### config.mk
export PLATFORM = asap7
export DESIGN_NAME = cell_mem_arbiter
export DESIGN_NICKNAME = d
export VERILOG_FILES = /design/src/rtl/cell_mem_arbiter.sv
export SDC_FILE = /design/constraint.sdc
export NUM_CORES = 1
export LEC_CHECK = 0
export BUFFER_PORTS_ARGS = -buffer_cell BUFx2_ASAP7_75t_R
export CAP_MARGIN = 20
export CORE_ASPECT_RATIO = 0.8
export CORE_MARGIN = 0.5
export CORE_UTILIZATION = 54
export CORNER = BC
export CTS_CLUSTER_SIZE = 25
export DETAILED_ROUTE_END_ITERATION = 16
export GPL_ROUTABILITY_DRIVEN = 0
export GPL_TIMING_DRIVEN = 0
export PLACE_DENSITY_LB_ADDON = 0.3
export SYNTH_ARGS = -nofsm -noshare
export SYNTH_HDL_FRONTEND = slang
export SYNTH_SLANG_ARGS = --single-unit
### constraint.sdc
# times in ps, capacitances in fF
create_clock -name iclk -period 260 [get_ports iclk]
set_input_delay 13 -clock iclk [delete_from_list [all_inputs] [get_ports iclk]]
set_output_delay 13 -clock iclk [all_outputs]
set_load 2 [all_outputs]
### src/rtl/cell_mem_arbiter.sv
// Arbiter for the single-port 1-bit cell RAM: display reads, a clear sweep and ant accesses.
// Priority is display > clear > ant; a 2-stage tag pipeline routes read data back.
module cell_mem_arbiter #(
  parameter int unsigned C_NUM_OF_CELLS_X = 5,
  parameter int unsigned C_NUM_OF_CELLS_Y = 5
) (
  input  logic        iclk,
  input  logic        irst,
  input  logic        iclear,
  output logic        oclear_busy,
  input  logic        idisp_req,
  input  logic [15:0] idisp_addr,
  output logic        odisp_valid,
  output logic        odisp_data,
  input  logic        iant_req,
  input  logic        iant_we,
  input  logic [15:0] iant_addr,
  input  logic        iant_wdata,
  output logic        oant_gnt,
  output logic        oant_rvalid,
  output logic        oant_rdata,
  output logic [15:0] omem_addr,
  output logic        omem_we,
  output logic        omem_wdata,
  input  logic        imem_rdata
);

  localparam int unsigned C_N    = C_NUM_OF_CELLS_X * C_NUM_OF_CELLS_Y;
  localparam logic [15:0] C_LAST = 16'(C_N - 1);

  typedef enum logic {ST_IDLE, ST_SWEEP} clr_state_t;
  typedef enum logic [1:0] {TAG_NONE, TAG_DISP, TAG_ANT, TAG_OOR} tag_t;

  clr_state_t  r_state;
  logic [15:0] r_cnt;
  tag_t        r_tag0;
  tag_t        r_tag1;

  logic w_sweep;
  logic w_ant_gnt;
  logic w_ant_in_range;

  always_comb begin
    w_sweep        = (r_state == ST_SWEEP);
    w_ant_in_range = (32'(iant_addr) < C_N);
    // Gated by reset so a request seen while in reset is never reported as taken.
    w_ant_gnt      = iant_req & ~idisp_req & ~w_sweep & ~irst;
  end

  assign oant_gnt    = w_ant_gnt;
  assign oclear_busy = w_sweep;

  always_ff @(posedge iclk or posedge irst) begin
    if (irst) begin
      r_state     <= ST_IDLE;
      r_cnt       <= '0;
      r_tag0      <= TAG_NONE;
      r_tag1      <= TAG_NONE;
      omem_addr   <= '0;
      omem_we     <= 1'b0;
      omem_wdata  <= 1'b0;
      odisp_valid <= 1'b0;
      odisp_data  <= 1'b0;
      oant_rvalid <= 1'b0;
      oant_rdata  <= 1'b0;
    end else begin
      r_tag1      <= r_tag0;
      odisp_valid <= (r_tag1 == TAG_DISP);
      odisp_data  <= (r_tag1 == TAG_DISP) & imem_rdata;
      oant_rvalid <= (r_tag1 == TAG_ANT) | (r_tag1 == TAG_OOR);
      oant_rdata  <= (r_tag1 == TAG_ANT) & imem_rdata;

      omem_we <= 1'b0;
      r_tag0  <= TAG_NONE;
      if (idisp_req) begin
        omem_addr <= idisp_addr;
        r_tag0    <= TAG_DISP;
      end else if (w_sweep) begin
        omem_addr  <= r_cnt;
        omem_we    <= 1'b1;
        omem_wdata <= 1'b0;
        r_cnt      <= r_cnt + 16'd1;
        if (r_cnt == C_LAST) r_state <= ST_IDLE;
      end else if (w_ant_gnt) begin
        // Out-of-range ant accesses never reach the RAM; reads still return a zero.
        if (!w_ant_in_range) begin
          r_tag0 <= iant_we ? TAG_NONE : TAG_OOR;
        end else begin
          omem_addr <= iant_addr;
          if (iant_we) begin
            omem_we    <= 1'b1;
            omem_wdata <= iant_wdata;
          end else begin
            r_tag0 <= TAG_ANT;
          end
        end
      end

      if (!w_sweep && iclear) begin
        r_state <= ST_SWEEP;
        r_cnt   <= '0;
      end
    end
  end

endmodule

---- Word level (Yosys, flattened, before mapping) ----
Index checks and enable logic that the tools add are counted.
cells by class
  bitwise logic cells ..................... 9
  shift-type cells ........................ 0
  eq/ne operators ......................... 5
  $add $sub $neg .......................... 1
  muxes and demuxes ....................... 26
  multipliers ............................. 0
  reductions and logical operators ........ 11
  magnitude comparators ................... 1
  div/mod/pow operators ................... 0
operators by type and width
  cell                   count
  $mux 16                7
  $add 16x1->16 const B  1
  $eq 16x5->1 const B    1
  $lt 16x5->1 const B    1
  $mux 1                 13
  $mux 2                 6
  $reduce_bool 2->1      4
  $reduce_bool 3->1      2
  $and 1x1->1            5
  $eq 2x2->1 const B     2
  $reduce_and 2->1       2
  $reduce_and 4->1       1
  $not 1->1              3
  $eq 2x1->1 const B     1
  $ne 2x1->1 const B     1
  $logic_and 1x1->1      1
  $logic_not 1->1        1
  $or 1x1->1             1
word-level totals
  register bits ........................... 43
  memory bits (writable) .................. 0
  memory bits (read-only) ................. 0
  bits in latches ......................... 0
  output and inout port bits .............. 24
  input bits .............................. 40
  memories kept ........................... 0

---- Depth between registers and ports, before layout ----
Gate-level depths: netlist of the first run.
  word-level depth ........................ 7
  depth in mapped cells ................... 6
  depth with buffers taken out ............ 5

---- Least setup slack after synthesis of the first run ----
OpenSTA, ideal clock, no wires.
  path type ............................... register to register
  start ................................... reg r_cnt[2]
  end ..................................... reg r_cnt[15]
  setup slack ............................. 50.7 ps
  library setup time ...................... 14.6 ps
  arrival ................................. 194.6 ps
  required time ........................... 245.4 ps
  clock period less this slack ............ 209.3 ps
  cell stages (with the launch flop) ...... 6
  cells stage by stage .................... DFFASRHQNx1 > OR4x2 > OR5x2 > OR4x1 > INVx1 > AO21x2
between the ends
  word-level cells in the longest chain between the ends .. 4
ends and longest elaborated chain
  what                    RTL line  RTL
  start, declared         35        logic [15:0] r_cnt;
  start signal, assigned  82        r_cnt <= r_cnt + 16'd1;
  $add 16x1->16           82
  $mux 16                 78        end else if (w_sweep) begin
  $mux 16                 75        if (idisp_req) begin
  $mux 16                 99        if (!w_sweep && iclear) begin
No other way between the ends. The select of a mux whose other input is x is not followed.
A chain may end at the register's enable or synchronous reset.

---- Final worst setup path of the first run ----
  start ................................... reg r_state, in the netlist oclear_busy
  end ..................................... reg omem_addr[14]
between the ends
  word-level cells in the longest chain between the ends .. 5
ends and longest elaborated chain
  what                                RTL line  RTL
  start, declared                     34        clr_state_t r_state;
  start signal, assigned              55        r_state <= ST_IDLE;
  start signal, assigned              83        if (r_cnt == C_LAST) r_state <= ST_IDLE;
  start signal, assigned              100       r_state <= ST_SWEEP;
  $not 1->1                           47        w_ant_gnt = iant_req & ~idisp_req & ~w_sweep & ~irst;
  $and 1x1->1 (2 in a row)            47
  $reduce_bool 3->1 (no source line)  --
  $reduce_and 2->1 (no source line)   --
  end signal, assigned                76        omem_addr <= idisp_addr;
  end signal, assigned                79        omem_addr <= r_cnt;
  end signal, assigned                89        omem_addr <= iant_addr;
  end, declared                       22        output logic [15:0] omem_addr,
Several ways; a longest one is shown, not always the timed one.

==> results of run 1 <==
[logic make-up after synthesis]
family / Yosys count / synth area share [%]
XOR/XNOR: 1 / 0.4709
buffers and inverters: 70 / 9.803
other: 1 / 0.1284
AO/OA/AOI/OAI: 62 / 20.89
AND/OR/NAND/NOR: 77 / 20.85
flip-flops: 43 / 47.86
[Yosys cell counts]
library cell	n
AO221x1	9
AO32x1	2
XNOR2x2	1
NOR2x1	8
OR3x2	1
AO21x2	1
TIEHIx1	1
AOI21x1	1
OR5x1	1
NAND2x1	14
OA22x2	7
OA21x2	1
OR2x2	3
AND2x2	5
INVx1	61
DFFASRHQNx1	43
OR3x1	11
NAND2x2	1
OR4x2	1
AND5x1	2
OR4x1	7
AND4x1	2
AO21x1	19
OAI21x1	9
AND3x1	20
BUFx3	1
OA211x2	13
BUFx2	8
OR5x2	1
[worst reg2reg max path: cells and delay by family (launching register included)]
family          cells  stage delay [ps]
simple gates        2               75
flops               1               60
buf+inv             2               46
compound gates      2               34
[registers in the layout, summed over array words and instances, names as in the netlist]
register and count:
oant_rdata 1, odisp_data 1, oclear_busy 1, r_cnt 16, r_tag0 2, oant_rvalid 1, odisp_valid 1, omem_addr 16
r_tag1 2, omem_we 1, omem_wdata 1
[power groups by stage]
stage / registers [mW] / clock network, mW / logic (mW)
finish: 0.258 / 0.146 / 0.163
CTS: 0.257 / 0.147 / 0.162
detailed placement: 0.263 / 0 / 0.152
global route: 0.260 / 0.152 / 0.171
global placement: 0.263 / 0 / 0.149
floorplan: 0.257 / 0 / 0.113
[worst max path at each step]
stage	to	slack (ps)	cells after the start
after CTS	r_cnt[15]$_DFFE_PP0P_	34	5
after global routing	omem_addr[14]$_DFFE_PP0P_	27	6
final	omem_addr[14]$_DFFE_PP0P_	32	6
after detailed placement	r_cnt[15]$_DFFE_PP0P_	39	5
after floorplan	r_cnt[15]$_DFFE_PP0P_	51	5
after global placement	r_cnt[15]$_DFFE_PP0P_	40	5
[layer usage]
| metal | vias up | part of all wire (%) | track usage [%] |
|---|---|---|---|
| M7 | - | 0 | 0 |
| M6 | 0 | 0 | 0 |
| M5 | 0 | 3.9 | 3.549 |
| M4 | 58 | 12 | 3.090 |
| M3 | 245 | 49 | 24.34 |
| M2 | 1500 | 35 | 28.24 |
| M1 | 1103 | - | - |
[placed cells by master, fill, tap and decap left out, drive strengths merged]
cell type	count
BUF	110
INV	63
DFFASRHQN	43
TIEHI	43
AND3	20
AO21	20
NAND2	15
OA211	13
OR3	12
AO221	9
OAI21	9
NOR2	8
OR4	8
OA22	7
AND2	5
OR2	3
AND4	2
AND5	2
AO32	2
OR5	2
AOI21	1
OA21	1
XNOR2	1
[layout make-up]
type	count	area, sq um	share of cell area [%]
Tie cell	43	1.881	4.151
Buffer	9	0.6707	1.480
Sequential cell	43	16.30	35.97
Timing Repair Buffer	95	7.130	15.73
Tap cell	52	1.516	3.346
Inverter	61	2.668	5.888
Clock buffer	6	0.5978	1.319
Clock inverter	2	0.1750	0.3861
Multi-Input combinational cell	140	14.38	31.72
==> run_results.csv, run 1 <==
group,metric,value,unit
worst_setup_path,max_stage_delay,60,ps
logic_synthesis,yosys.area.top_type,"DFFASRHQNx1",
layout,instances_no_fill,451,
sta,timing.fmax,4.393,GHz
placement,port_buffers,63,
worst_setup_path,critPathSlowestCell,"DFFASRHQNx1",
die,dieArea,80.05,sq um
die,ioPinCount,64,
clocking,cts_tree,"built",
clocking,cts_sinks,43,
logic_synthesis,syn-mean-instance-area,0.1341,sq um
clocking,cts-hold-fix-buffers,30,
clocking,clockBufferDepth,2,
layout,area_delta_synth_final,33.05,%
power_and_ir_drop,p_per_area,12510,mW/mm^2
clocking,cts-buffers-inserted,5,
clocking,h-tree-depth,2,
grt,grt_pass1_vias,2718,
worst_setup_path,startpoint,"oclear_busy$_DFFE_PP0P_",
route,antenna_left,0,
layout,postLayoutCellArea,45.31,sq um
worst_setup_path,critPathTopFamily,"simple AND/OR/NAND/NOR gates",
grt,grt_max_degree,17,
min_path,hold_class,"primary input to asynchronous set/reset pin",
layout,final_core_util,73.34,%
status,outcome,"finished, final reports clean",
power_and_ir_drop,p_comb_share,28.8,%
logic_synthesis,seq_area_frac_synth,47.86,%
worst_setup_path,critPathBufInv,2,
sta,finalHoldViolations,0,
die,dieWidth,9.879,um
sta,slew_headroom,69.80,%
clocking,cts_root_buf,"BUFx2",
sta,finalClockSkew,4.305,ps
worst_setup_path,cp_data_required_time,288,ps
die,start_util,55.12,%
worst_setup_path,path_class,"flip-flop to flip-flop",
worst_setup_path,regToRegEndpoint,"omem_addr[14]$_DFFE_PP0P_",
route,num_vias,2906,
grt,grt_use_total,12.10,%
worst_setup_path,cp_max_fo,10,
power_and_ir_drop,pwr-share-seq,45.4,%
power_and_ir_drop,power.leakage,21.36,nW
route,totalWireLength,752,um
layout,drive_gt1_share,36.84,%
worst_setup_path,worstPathArrival,256,ps
clocking,path_clk_slew,31,ps
layout,nets,438,
route,routed-wl-m3,370,um
logic_synthesis,synth.distinct_cells,29,
placement,dp_slack,38.75,ps
logic_synthesis,synthesis.area,34.06,sq um
layout,diodes,0,
placement,placed_cell_area,42.35,sq um
clocking,clk_latency,42,ps
grt,grt_overflow,0,
route,m4_length,90,um
layout,fillers,350,
job,cap_violations,0,
sta,layout_min_cycle_time,227.7,ps
route,avgRoutedWirePerCell,1.667,um
die,die_h,8.103,um
power_and_ir_drop,p_int,0.3700,mW
die,core-area,61.79,sq um
power_and_ir_drop,p_sw,0.1970,mW
sta,fin_crit_sh,87.56,%
clocking,cts_setup_buffers,0,
logic_synthesis,ys_ff_latch,43,
placement,dp_hpwl,552.6,um
grt,grt_pass1_wl,1246,um
sta,slew_violations,0,
route,wl_m2,263,um
sta,setup_viol,0,
route,route.detailed.drc,0,
logic_synthesis,synth_cells,254,
route,drt_pre_antenna_iters,4,
logic_synthesis,synth.area.top_cells,"DFFASRHQNx1, INVx1, AND3x1, AO21x1, OA211x2",
worst_setup_path,r2r_slack,32,ps
route,drt-vias-per-instance,6.443,
power_and_ir_drop,peakVddDrop,4298,uV
logic_synthesis,synth_top_area_share,47.86,%
sta,rsz0062_at_grt,"no",
route,drt-initial-drc-count,51,
power_and_ir_drop,post-layout-total-power,0.5670,mW
sta,worstMarginPinSlew,96.62,ps
clocking,cts_resized,0,
sta,tns,0,ps
worst_setup_path,crit_chain,"INVx1, OR4x1, OR3x2, BUFx3, AO221x1, OAI21x1",
placement,dp_cells,413,
worst_setup_path,critPathLaunchType,"flip-flop",
worst_setup_path,endpoint_kind,"flip-flop",
sta,holdWs,1.103,ps
sta,setup_ws,32.34,ps
die,core.rowCount,26,
worst_setup_path,r2r-start,"oclear_busy$_DFFE_PP0P_",
worst_setup_path,r2r_cells,6,
power_and_ir_drop,switching_share,34.74,%
power_and_ir_drop,clockPowerShare,25.7,%
logic_synthesis,synth_warnings,1,
Power figures use the tool's default switching activity.
==> run 2, diff against run 1 <==
--- a/config.mk
+++ b/config.mk
@@ -15,7 +15,7 @@
 export DETAILED_ROUTE_END_ITERATION = 16
 export GPL_ROUTABILITY_DRIVEN = 0
 export GPL_TIMING_DRIVEN = 0
-export PLACE_DENSITY_LB_ADDON = 0.3
+export PLACE_DENSITY = 0.81
 export SYNTH_ARGS = -nofsm -noshare
 export SYNTH_HDL_FRONTEND = slang
 export SYNTH_SLANG_ARGS = --single-unit
==> run_results.csv, run 2 (synthesis results as in run 1) <==
group,metric,value,unit
layout,regArea,16.30,sq um
worst_setup_path,max_stage_delay,63,ps
worst_setup_path,endpoint_kind,"flip-flop",
sta,timing.fmax,4.408,GHz
clocking,cts_setup_buffers,0,
worst_setup_path,worstPathArrival,255,ps
die,ioPinCount,64,
clocking,cts_tree,"built",
grt,grt_pass1_vias,2689,
route,drt-initial-drc-count,81,
sta,setup_viol,0,
layout,diodes,0,
min_path,min_path_cells,3,
route,drt-vias-per-instance,6.485,
worst_setup_path,crit_chain,"OR4x2, OR5x2, OR4x1, INVx1, AO21x2",
job,cap_violations,0,
sta,finalHoldViolations,0,
grt,grt_pass1_wl,1209,um
route,routed-wl-m3,368,um
clocking,cts_root_buf,"BUFx2",
die,dieWidth,9.879,um
min_path,hold_class,"primary input to flip-flop",
sta,rsz0062_at_grt,"no",
layout,drive_gt1_share,37.00,%
sta,fin_crit_sh,87.26,%
power_and_ir_drop,power.leakage,21.47,nW
layout,fillers,324,
clocking,h-tree-depth,2,
placement,dp_slack,39.44,ps
grt,grt_use_m2,27.03,%
power_and_ir_drop,peakVddDrop,3625,uV
layout,final_cell_mix,"BUFx2, INVx1, DFFASRHQNx1, TIEHIx1, AND3x1",
placement,port_buffers,63,
worst_setup_path,critPathSlowestCell,"DFFASRHQNx1",
sta,slew_headroom,74.86,%
layout,multiInputGateArea,14.38,sq um
layout,reg_top3,"omem_addr (16), r_cnt (16)",
sta,finalClockSkew,3.223,ps
status,outcome,"finished, final reports clean",
sta,setup_ws,33.12,ps
clocking,cts-buffers-inserted,5,
grt,grt_max_degree,18,
layout,mostFrequentLayoutCell,"BUFx2",
sta,worstMarginPinSlew,80.44,ps
power_and_ir_drop,p_per_area,12660,mW/mm^2
die,dieArea,80.05,sq um
die,core-area,61.79,sq um
clocking,clk_latency,40,ps
route,drt_pre_antenna_iters,4,
route,antenna_left,0,
clocking,path_clk_slew,29,ps
worst_setup_path,cp_data_required_time,288,ps
route,avgRoutedWirePerCell,1.659,um
route,totalWireLength,750,um
worst_setup_path,critPathLaunchType,"flip-flop",
clocking,clockBufferDepth,2,
worst_setup_path,path_class,"flip-flop to flip-flop",
sta,tns,0,ps
grt,m4_usage,3.293,%
route,wl_m2,248,um
route,num_vias,2931,
layout,nets,439,
clocking,cts_sinks,43,
grt,busiest_layer,"M2",
grt,use_m3,23.52,%
worst_setup_path,cp_max_fo,7,
die,die_h,8.103,um
layout,area_delta_synth_final,33.48,%
route,m4_length,95,um
die,core.rowCount,26,
grt,grt_overflow,0,
die,start_util,55.12,%
placement,dp_hpwl,556,um
sta,layout_min_cycle_time,226.9,ps
worst_setup_path,r2r_cells,5,
route,route.detailed.drc,0,
grt,grt_use_total,11.88,%
sta,slew_violations,0,
## run 2: changes by cell type in the layout (fill, tap and decap cells not counted), sizes merged
cell,previous run,this run
INV,63,62
BUF,110,112
## run 2: worst max-delay path, delay by kind of cell, from the launching register on
family | cells | cell delay (ps)
AO/OA/AOI/OAI | 1 | 15
buffers and inverters | 1 | 8
flip-flops | 1 | 63
AND/OR/NAND/NOR | 3 | 127
## run 2: final timing paths
check,start,endpoint,slack [ps]
hold reg to reg,r_tag0[0]$_DFF_PP0_,r_tag1[0]$_DFF_PP0_,28
min in group asynchronous,irst,r_tag0[1]$_DFF_PP0_,12
max in group asynchronous,irst,r_cnt[6]$_DFFE_PP0P_,171
setup / recovery,r_cnt[2]$_DFFE_PP0P_,r_cnt[15]$_DFFE_PP0P_,33
setup reg to reg,r_cnt[2]$_DFFE_PP0P_,r_cnt[15]$_DFFE_PP0P_,33
hold / removal,idisp_req,omem_we$_DFF_PP0_,4
## run 2: layout make-up
class / instances / area share (%)
inverters: 61 / 5.869
flip-flops and latches: 43 / 35.86
multi-input cells: 140 / 31.62
clock inverters: 1 / 0.1604
clock buffers: 7 / 1.700
well taps: 52 / 3.335
plain buffers: 9 / 1.475
repair buffers: 96 / 15.84
tie cells: 43 / 4.137
## run 2: where the power goes
part | leakage, nW | switching (mW) | internal (mW)
Sequential | 4.81 | 0.0352 | 0.222
Clock | 0.647 | 0.0821 | 0.0717
Combinational | 16.0 | 0.0745 | 0.0897
## run 2: per-stage QoR
stage	hold slack (ps)	instance area (sq um)	total power [mW]	util, %	cells
2_1_floorplan	9.897	35.90	0.3697	-	296
3_3_place_gp	24.65	42.01	0.4109	67.98	411
3_5_place_dp	25.89	42.35	0.4153	68.55	413
4_1_cts	3.473	45.46	0.5741	73.57	452
5_1_grt	2.848	45.46	0.5911	73.57	452
6_report	4.266	45.46	0.5756	73.57	452
## run 2: repair_timing
action | CTS | global route
hold buffers | 31 | 0
endpoints found under the hold margin | 33 | 0
resized for setup | 0 | 0
## run 2: routing by layer
layer,part of all wire [%],up-vias
M1,-,1105
M2,33,1509
M3,49,269
M4,13,48
M5,4.9,0
M6,0,0
M7,0,-
